`config.mk`:
```
export PLATFORM = ihp-sg13g2
export DESIGN_NAME = updown_mod_counter
export DESIGN_NICKNAME = d
export VERILOG_FILES = /design/src/rtl/updown_mod_counter.sv
export SDC_FILE = /design/constraint.sdc
export NUM_CORES = 1
export LEC_CHECK = 0
export BUFFER_PORTS_ARGS = -buffer_cell sg13g2_buf_2
export CAP_MARGIN = 20
export CORE_MARGIN = 18
export CORE_UTILIZATION = 55
export CTS_CLUSTER_SIZE = 5
export DETAILED_ROUTE_END_ITERATION = 10
export HOLD_SLACK_MARGIN = 0.08
export PLACE_DENSITY = 0.77
export SETUP_SLACK_MARGIN = 0.1
export SKIP_LAST_GASP = 1
export SLEW_MARGIN = 20
export SYNTH_ARGS = -nofsm -noshare
export SYNTH_HDL_FRONTEND = slang
export SYNTH_SLANG_ARGS = --single-unit
export TNS_END_PERCENT = 5
```
`constraint.sdc`:
```
create_clock -name clk -period 2.6 [get_ports clk]
set_input_delay 0.13 -clock clk [delete_from_list [all_inputs] [get_ports clk]]
set_output_delay 0.13 -clock clk [all_outputs]
set_load 0.01 [all_outputs]
```
`src/rtl/updown_mod_counter.sv`:
```
// Up/down counter over the runtime range 0..limit with wrap or saturate at the bounds.
// count, wrap and ovf are registered; at_max and at_zero are decoded from count.
module updown_mod_counter #(
   parameter int unsigned WIDTH    = 32,
   parameter int unsigned SATURATE = 0
) (
   input  logic             clk,
   input  logic             rst,
   input  logic             en,
   input  logic             clr,
   input  logic             load,
   input  logic [WIDTH-1:0] load_val,
   input  logic             up,
   input  logic [WIDTH-1:0] limit,
   output logic [WIDTH-1:0] count,
   output logic             wrap,
   output logic             ovf,
   output logic             at_max,
   output logic             at_zero
);

   localparam logic [WIDTH-1:0] ONE = {{(WIDTH-1){1'b0}}, 1'b1};
   localparam bit               SAT = (SATURATE != 0);

   logic [WIDTH-1:0] count_q, count_d;
   logic             wrap_q, wrap_d;
   logic             ovf_q, ovf_d;

   always_comb begin
      count_d = count_q;
      wrap_d  = 1'b0;
      ovf_d   = ovf_q;
      if (clr) begin
         count_d = '0;
         ovf_d   = 1'b0;
      end else if (load) begin
         count_d = (load_val > limit) ? limit : load_val;
      end else if (en) begin
         if (up) begin
            if (count_q < limit) begin
               count_d = count_q + ONE;
            end else begin
               ovf_d = 1'b1;
               if (SAT) begin
                  count_d = limit;
               end else begin
                  count_d = '0;
                  wrap_d  = 1'b1;
               end
            end
         end else begin
            // A count stranded above a lowered limit is pulled back without flagging a bound hit.
            if (count_q > limit) begin
               count_d = limit;
            end else if (count_q == '0) begin
               ovf_d = 1'b1;
               if (!SAT) begin
                  count_d = limit;
                  wrap_d  = 1'b1;
               end
            end else begin
               count_d = count_q - ONE;
            end
         end
      end
   end

   always_ff @(posedge clk or negedge rst) begin
      if (!rst) begin
         count_q <= '0;
         wrap_q  <= 1'b0;
         ovf_q   <= 1'b0;
      end else begin
         count_q <= count_d;
         wrap_q  <= wrap_d;
         ovf_q   <= ovf_d;
      end
   end

   assign count   = count_q;
   assign wrap    = wrap_q;
   assign ovf     = ovf_q;
   assign at_max  = (count_q == limit);
   assign at_zero = (count_q == '0);

endmodule
```
Word-level counts from Yosys, hierarchy flattened
Index checks and enable logic that the tools add are counted.

storage, ports and cells
  flip-flop bits (word level) = 34
  output and inout bits = 36
  logic and storage cells = 39

cells by class
  add/sub/neg operators = 2
  $lt $le $gt $ge = 3
  equal/unequal tests = 4
  multiplexer cells = 22
  reduce and logical (&&, ||, !) cells = 5

operators by type and width
  kind                   count
  $mux 32                8
  $gt 32x32->1           2
  $add 32x1->32 const B  1
  $eq 32x32->1           1
  $logic_not 32->1       1
  $lt 32x32->1           1
  $sub 32x1->32 const B  1
  $mux 1                 14
  $ne 3x3->1 const B     2
  $reduce_bool 3->1      2
  $reduce_and 5->1       1
  $ne 2x2->1 const B     1
  $reduce_bool 2->1      1

Longest topological paths before layout
Gate-level depths: netlist (run 1).

  depth in word-level cells = 7
  gate-level depth with buffers = 15
  gate-level depth less buffers = 11

Worst setup path after synthesis (run 1)
No wires, ideal clock.

  kind = register to register
  start point = register count_q[20] (netlist: count[20])
  end point = register count_q[19] (netlist: count[19])
  library setup time = 134 ps
  arrival = 1,784 ps
  data required time = 2,466 ps
  slack = 681 ps
  stages on the path, launching flop included = 15
  period minus slack after synthesis = 1,919 ps
  cells stage by stage = dfrbpq_1 > buf_2 > or4_1 > nor4_1 > and4_1 > buf_2 > nand4_1 > buf_1 > inv_1 > nor2_1 > o21ai_1 > buf_2 > o21ai_1 > a221oi_1 > a221oi_1

on the way
  word-level cells in the longest chain between the ends = 7
  elaborated cells between the ends (all ways) = 10
  classes of those cells = order compare: 2; mux: 7; reduce/logical: 1

RTL lines
  item                    line  RTL
  from (decl)             25    logic [WIDTH-1:0] count_q, count_d;
  from (signal assigned)  74    count_q <= count_d;
  $logic_not 32->1        -
  via at_zero             19    output logic at_zero
  $mux 32                 55    end else if (count_q == '0) begin
  $mux 32                 53    if (count_q > limit) begin
  $mux 32                 39    if (up) begin
  $mux 32                 38    end else if (en) begin
  $mux 32                 36    end else if (load) begin
  $mux 32                 33    if (clr) begin

The timed path passes the listed nets, and every way through them passes these cells. The select of a mux whose other input is x is not followed.
A chain may end at the register's enable or synchronous reset.

Worst setup path in the final report (run 1)
  start point = register count_q[27] (netlist: count[27])
  end point = register count_q[19] (netlist: count[19])

on the way
  word-level cells in the longest chain between the ends = 7
  elaborated cells between the ends (all ways) = 10
  classes of those cells = order compare: 2; mux: 7; reduce/logical: 1

RTL lines
  item                                                  line
  branches (longest 3 deep; another with $gt 32x32->1)  -
  $mux 32 *                                             39
  $mux 32 *                                             38
  $mux 32 *                                             36
  $mux 32 *                                             33

Mark *: on every way between the ends. The select of a mux whose other input is x is not followed.

==> key figures, run 1 <==
Routing
  – TritonRoute pass-1 iters: 5
  – Vias per cell: roughly 7.0
  – DR DRC count: 0
  – Routed wire length on Metal3: around 14 mm
  – Vias: 7024
  – Metal4 wire length: 2.456 mm
  – Routed Antenna Nets: 0
  – Routed len/inst: 29.91 um
  – WL Metal2: approximately 14 mm
  – First DRT Iteration DRCs: 617
  – Total routed wirelength: 29.94 mm

Floorplan
  – Die Height: ~170 um
  – N_taps: 0
  – Die width: approximately 170 um
  – Row cnt: 35
  – Total core area: 17970 um2
  – Initial Util: 0.5689
  – # IOs: 106
  – Die area: 29700 um2

Yosys
  – Mapped Cells: 898
  – Syn Area/Cell: 11.39 um2
  – Post-Syn Area: 10220 um2
  – Library cells used by synthesis: 35
  – Sequential share of the synthesized area: 0.1629
  – Ys flop type: dfrbpq_1
  – Syn_nets: 968
  – Ys Warns: 1
  – Register bit count reported by yosys: 34

Job
  – Max-Cap Viols: 0

Worst setup path
  – R2R setup slack: 0.16 ns
  – WP data required: about 2.7 ns
  – Critical Path Source Type: register
  – Crit-path max FO: 8
  – Kind of critical path: register to register
  – CP Data Arrival Time: roughly 2.5 ns
  – Crit. End Element: register

Global routing
  – Vias in the first global route: 6682
  – Initial antenna violation count: 0
  – Aggregate global routing overflow: 0
  – Total GRT Usage: 0.1336
  – Largest net degree at the start of global routing: 9
  – First-pass GRT wire length: 45.13 mm

Power
  – Cell Pwr Density: 170.0 nW/um2
  – P_leak: 462.5 nW
  – Worst VDD drop: 3311 uV

Layout
  – Synth-to-Final Area Change: 8.997%
  – Proportion of layout cells with a drive suffix above 1: 0.1339
  – Final core occ: 0.6201
  – Fill cells: about 1100
  – Diode count: 0
  – Fin cells: around 1000
  – Nets@finish: 1067
  – Multi-input combinational cell area: 7361 um2
  – FF+latch area: 1666 um2

Placed design
  – Placed cell count: between 900 and 1000
  – Global placer's final weighted congestion: between 0.5 and 0.6
  – PortBufs: 105
  – Post-DP HPWL: about 24 mm

Clock tree
  – Clk slew on worst S/H paths: 0.05 ns
  – H-Tree Depth: 3
  – Clock Sinks: 34
  – Clock latency on the worst-skew pair: 0.24 ns
  – Root buf cell: buf_4
  – CTS tree: built
  – CTS Buf Count: 9
  – Post-cts sizing count: 0
  – Clock Tree Buf Depth: 2

Min path
  – Hold crit path type: primary input to register

STA
  – Fmax: 410.3 MHz
  – Final worst-path cycle share: 0.9375
  – Final hold vios: 0
  – Tightest Pin Transition: 0.6170 ns
  – Max-fanout violation count: 0
  – RSZ-0062 raised after global routing: true
  – Final min period: 2.437 ns
  – Final worst clock skew: 0.009449 ns
  – Final setup fails: 0
  – Max Slew Vio Count: 0
  – Slew headroom: 0.7539

Status
  – Status: finished, final reports clean
-- flip-flops by register name, summed over array words and instances (netlist names) --
register,cells
ovf,1
count,32
wrap,1
-- layout by cell type, fill, tap and decap left out, types with 3 or more instances in the layout --
cell type,instances
nand2_1,50
buf_1,76
xor2_1,20
buf_2,113
or2_1,9
and4_1,4
nand3b_1,4
dfrbpq_1,34
nor2_1,54
nand2b_1,50
nor3_1,40
nand4_1,21
xnor2_1,36
and3_1,14
mux2_1,28
inv_1,67
nor2_2,3
or3_1,5
nand3_1,20
o21ai_1,106
nor4_1,18
or4_1,5
a21o_1,18
and2_1,12
a22oi_1,26
a221oi_1,52
nor2b_1,48
a21oi_1,50
buf_4,10
-- worst paths after layout --
kind                                         endpoint  cells past startpoint                  start
worst min register to register        ovf$_DFFE_PN0P_                      1        ovf$_DFFE_PN0P_
max in group asynchronous       count[29]$_DFFE_PN0P_                      3                    rst
worst min-delay path             count[4]$_DFFE_PN0P_                      2                   load
worst max-delay path            count[19]$_DFFE_PN0P_                     11  count[27]$_DFFE_PN0P_
worst max register to register  count[19]$_DFFE_PN0P_                     11  count[27]$_DFFE_PN0P_
min in group asynchronous       count[20]$_DFFE_PN0P_                      1                    rst
-- metrics by stage --
step	setup TNS (ns)	total power, mW	hold slack, ns	setup WS [ns]	instance area, um2
global placement	0	1.571	0.3069	0.1577	10920
global route	-0.02149	1.992	0.1108	-0.02149	11140
floorplan	0	1.349	0.2270	0.6814	10220
detailed placement	0	1.579	0.3156	0.1291	10920
finish	0	1.895	0.1280	0.1625	11140
CTS	0	1.873	0.1121	0.2096	11100
-- final cells by class --
cell class / count / area share
clock buffer: 9 / 0.01172
clock inverter: 6 / 0.002931
inverter: 62 / 0.03045
multi-input combinational: 699 / 0.6605
sequential: 34 / 0.1495
timing repair buffer: 191 / 0.1449
-- critical path: stages, from the launching register on --
cell,delay [ns]
dfrbpq_1,0.29
inv_2,0.13
a221oi_1,0.28
nand4_1,0.16
buf_4,0.13
nor3_1,0.14
a221oi_1,0.13
and3_1,0.13
o21ai_1,0.48
o21ai_1,0.14
a221oi_1,0.18
a221oi_1,0.11
-- synthesized netlist by cell type (all sizes together) (18+ instances only) --
library cell	number	area, um2
inv	62	339.3
a221oi	52	754.8
a21oi	52	482.6
dfrbpq	34	1666
xor2	20	290.3
nand4	21	228.6
xnor2	36	522.5
a21o	18	228.6
nor2	57	424.6
nor4	20	239.5
nor2b	48	435.5
o21ai	106	961.6
mux2	28	508.0
nand3	20	181.4
nand2	51	373.8
nor3	41	379.2
buf	103	858.2
a22oi	26	282.1
nand2b	50	453.6
-- repair_timing --
action                     CTS  global route
setup buffers                1             4
hold buffers                 0             0
setup endpoints to repair    1            15
pin swaps                    1             1
-- where the power goes --
group / switching [mW] / total [mW] / internal, mW
registers: 0.0483 / 0.815 / 0.766
clock network: 0.162 / 0.297 / 0.134
logic: 0.461 / 0.784 / 0.322
total: 0.672 / 1.89 / 1.22
-- kinds of logic (layout without fill, tap and decap cells) --
group,count (synthesis),after routing,share of synthesized area
AO/OA/AOI/OAI,254,254,0.2651
XOR/XNOR,56,56,0.07951
buffers and inverters,165,268,0.1171
flip-flops,34,34,0.1629
multiplexers,28,28,0.04969
AND/OR/NAND/NOR,361,361,0.3257
-- per-layer routing --
metal | vias up | share of wire | GRT usage
Metal5 | - | 0.0093 | 0.001088
Metal4 | 28 | 0.082 | 0.01058
Metal1 | 3391 | - | -
Metal2 | 3213 | 0.46 | 0.3144
Metal3 | 392 | 0.45 | 0.2194
No activity file was read; power rests on OpenSTA's default activity.
==> run 2, diff against run 1 <==
Settings changed: PLACE_DENSITY 0.77 to 0.78.
==> run 2 against run 1 <==
Combinational power shrank 1%. Sequential cell count is the same. Highest routed layer unchanged. Clock skew grew 0.0050 ns. First-iteration DRC count up 13%.
==> key figures, run 2 (synthesized netlist as in run 1, its figures left out) <==
Worst setup path
  – Crit. End Element: register
  – CP most frequent cell: a221oi_1
  – Largest stage delay on the critical path: 0.28 ns (-0.20 ns)
  – Crit-path max FO: 8 (unchanged)
  – Kind of critical path: register to register
  – Slowest cell on the critical path: dfrbpq_1
  – CP Data Arrival Time: 2.56 ns (+0.02 ns)
  – R2R setup slack: 0.15 ns (about the same)
  – CP cell instances: inv_1 -> a221oi_1 -> nand4_1 -> nor3_1 -> a221oi_1 -> nand3_1 -> buf_1 -> buf_1 -> o21ai_1 -> a221oi_1 -> a221oi_1
  – Critical Path Source Type: register
  – WP data required: 2.71 ns (about the same)

Power
  – Cell Pwr Density: 170.4 nW/um2 (+0.19%)
  – Worst VDD drop: 2898 uV (-12%)
  – Final total power: 1.889 mW (-0.30%)
  – P_leak: 468.8 nW (+1.4%)

Global routing
  – Total GRT Usage: 0.1344 (+0.0008419)
  – Aggregate global routing overflow: 0 (unchanged)
  – First-pass GRT wire length: 45.44 mm (+0.69%)
  – Vias in the first global route: 6754 (+1.1%)
  – Largest net degree at the start of global routing: 9 (unchanged)
  – Initial antenna violation count: 0 (unchanged)

Floorplan
  – Total core area: 17970 um2 (unchanged)
  – Row cnt: 35 (unchanged)
  – # IOs: 106 (unchanged)
  – N_taps: 0 (unchanged)
  – Die Height: 172.3 um (unchanged)
  – Die width: 172.3 um (unchanged)
  – Initial Util: 0.5689 (unchanged)
  – Die area: 29700 um2 (unchanged)

Routing
  – TritonRoute pass-1 iters: 5 (unchanged)
  – First DRT Iteration DRCs: 695 (+13%)
  – Routed Antenna Nets: 0 (unchanged)
  – Total routed wirelength: 29.89 mm (-0.16%)
  – Vias per cell: 7.098 (+1.2%)
  – DR DRC count: 0 (unchanged)
  – Vias: 7063 (+0.56%)
  – Routed len/inst: 30.04 um (+0.45%)

Layout
  – Nets@finish: 1061 (-0.56%)
  – Multi-input combinational cell area: 7361 um2 (unchanged)
  – Fin cells: 995 (-0.60%)
  – Max reg flops: 32 (unchanged)
  – FF+latch area: 1666 um2 (unchanged)
  – Synth-to-Final Area Change: 8.465%
  – Finished Cell Area: 11090 um2 (-0.49%)
  – Most frequent cells in the layout: buf_2, o21ai_1, buf_1
  – Most common cell after layout, fill and taps aside: buf_2
  – Diode count: 0 (unchanged)
  – Proportion of layout cells with a drive suffix above 1: 0.1286 (-0.005223)
  – Fill cells: 1072 (-0.46%)

STA
  – Final worst-path cycle share: 0.9414 (+0.003865)
  – Tightest Pin Transition: 0.5648 ns (-0.05227 ns)
  – Final worst clock skew: 0.01444 ns (+0.004995 ns)
  – Max Slew Vio Count: 0 (unchanged)
  – Final TNS setup: 0 ns (unchanged)
  – Slew headroom: 0.7748 (+0.02085)
  – Final setup fails: 0 (unchanged)
  – Final hold vios: 0 (unchanged)
  – RSZ-0062 raised after global routing: true
  – Final min period: 2.448 ns (+0.01005 ns)
  – Max-fanout violation count: 0 (unchanged)
  – Fmax: 408.6 MHz (-0.41%)

Clock tree
  – Root buf cell: buf_4
  – CTS Buf Count: 9 (unchanged)
  – Clock Sinks: 34 (unchanged)
  – Clk slew on worst S/H paths: 0.05 ns (about the same)
  – CTS tree: built
  – H-Tree Depth: 3 (unchanged)
  – Cts hold-fix bufs: 0 (unchanged)
  – Clock latency on the worst-skew pair: 0.24 ns (about the same)
  – Clock Tree Buf Depth: 2 (unchanged)

Placed design
  – Post-DP HPWL: 23.78 mm (-0.80%)
  – Post-DP Area: 10910 um2 (about the same)
  – PortBufs: 105 (unchanged)
  – Global placer's final weighted congestion: 0.5264 (-5.9%)
  – Placed cell count: 979 (-0.20%)

Status
  – Status: finished, final reports clean

Job
  – Max-Cap Viols: 0 (unchanged)

Min path
  – Hold crit path type: primary input to register
[run 2: changes by cell type in the layout (fill, tap and decap cells not counted)]
cell / before / now
buf_2: 113 / 107
[run 2: worst paths after layout]
check / from / depth (start not counted) / endpoint
min in group asynchronous: rst / 1 / count[12]$_DFFE_PN0P_
setup reg to reg: count[19]$_DFFE_PN0P_ / 11 / count[10]$_DFFE_PN0P_
hold reg to reg: ovf$_DFFE_PN0P_ / 1 / ovf$_DFFE_PN0P_
max in group asynchronous: rst / 3 / wrap$_DFF_PN0_
hold / removal: load_val[0] / 3 / count[0]$_DFFE_PN0P_
setup / recovery: count[19]$_DFFE_PN0P_ / 11 / count[10]$_DFFE_PN0P_
[run 2: timing repair]
item,4_1_cts,5_1_grt
endpoints found under the setup margin,0,19
setup buffers,0,1
resized for setup,0,1
[run 2: area by class of cell]
class                           instances  area share
Multi-Input combinational cell        699      0.6638
Sequential cell                        34      0.1502
Timing Repair Buffer                  185      0.1407
Inverter                               62     0.03060
Clock buffer                            9     0.01178
Clock inverter                          6    0.002945
[run 2: power breakdown]
group / total [mW] / switching [mW] / internal (mW)
registers: 0.816 / 0.0502 / 0.766
clock network: 0.297 / 0.163 / 0.134
logic: 0.775 / 0.455 / 0.320
total: 1.89 / 0.668 / 1.22
[run 2: metal layers]
layer   up-vias  wire (um)  global-route usage
Metal3      470      13520              0.2185
Metal1     3365          -                   -
Metal2     3211      13390              0.3229
Metal5        -        169                   0
Metal4       17       2815            0.008589
[run 2: critical path: cells and delay by family, from the launching register on]
kind                   cells  cell delay, ns
AND/OR/NAND/NOR            3            0.71
buffers and inverters      3            0.55
flip-flops                 1            0.28
AO/OA/AOI/OAI              5            0.79
[run 2: metrics by stage]
step	util	hold slack [ns]	setup WS, ns
after global placement	0.6071	0.3094	0.2440
after detailed placement	0.6071	0.3111	0.1918
after global routing	0.6171	0.1224	0.03119
final	0.6171	0.1379	0.1525
after floorplan	-	0.2270	0.6814
after CTS	0.6162	0.1282	0.1662
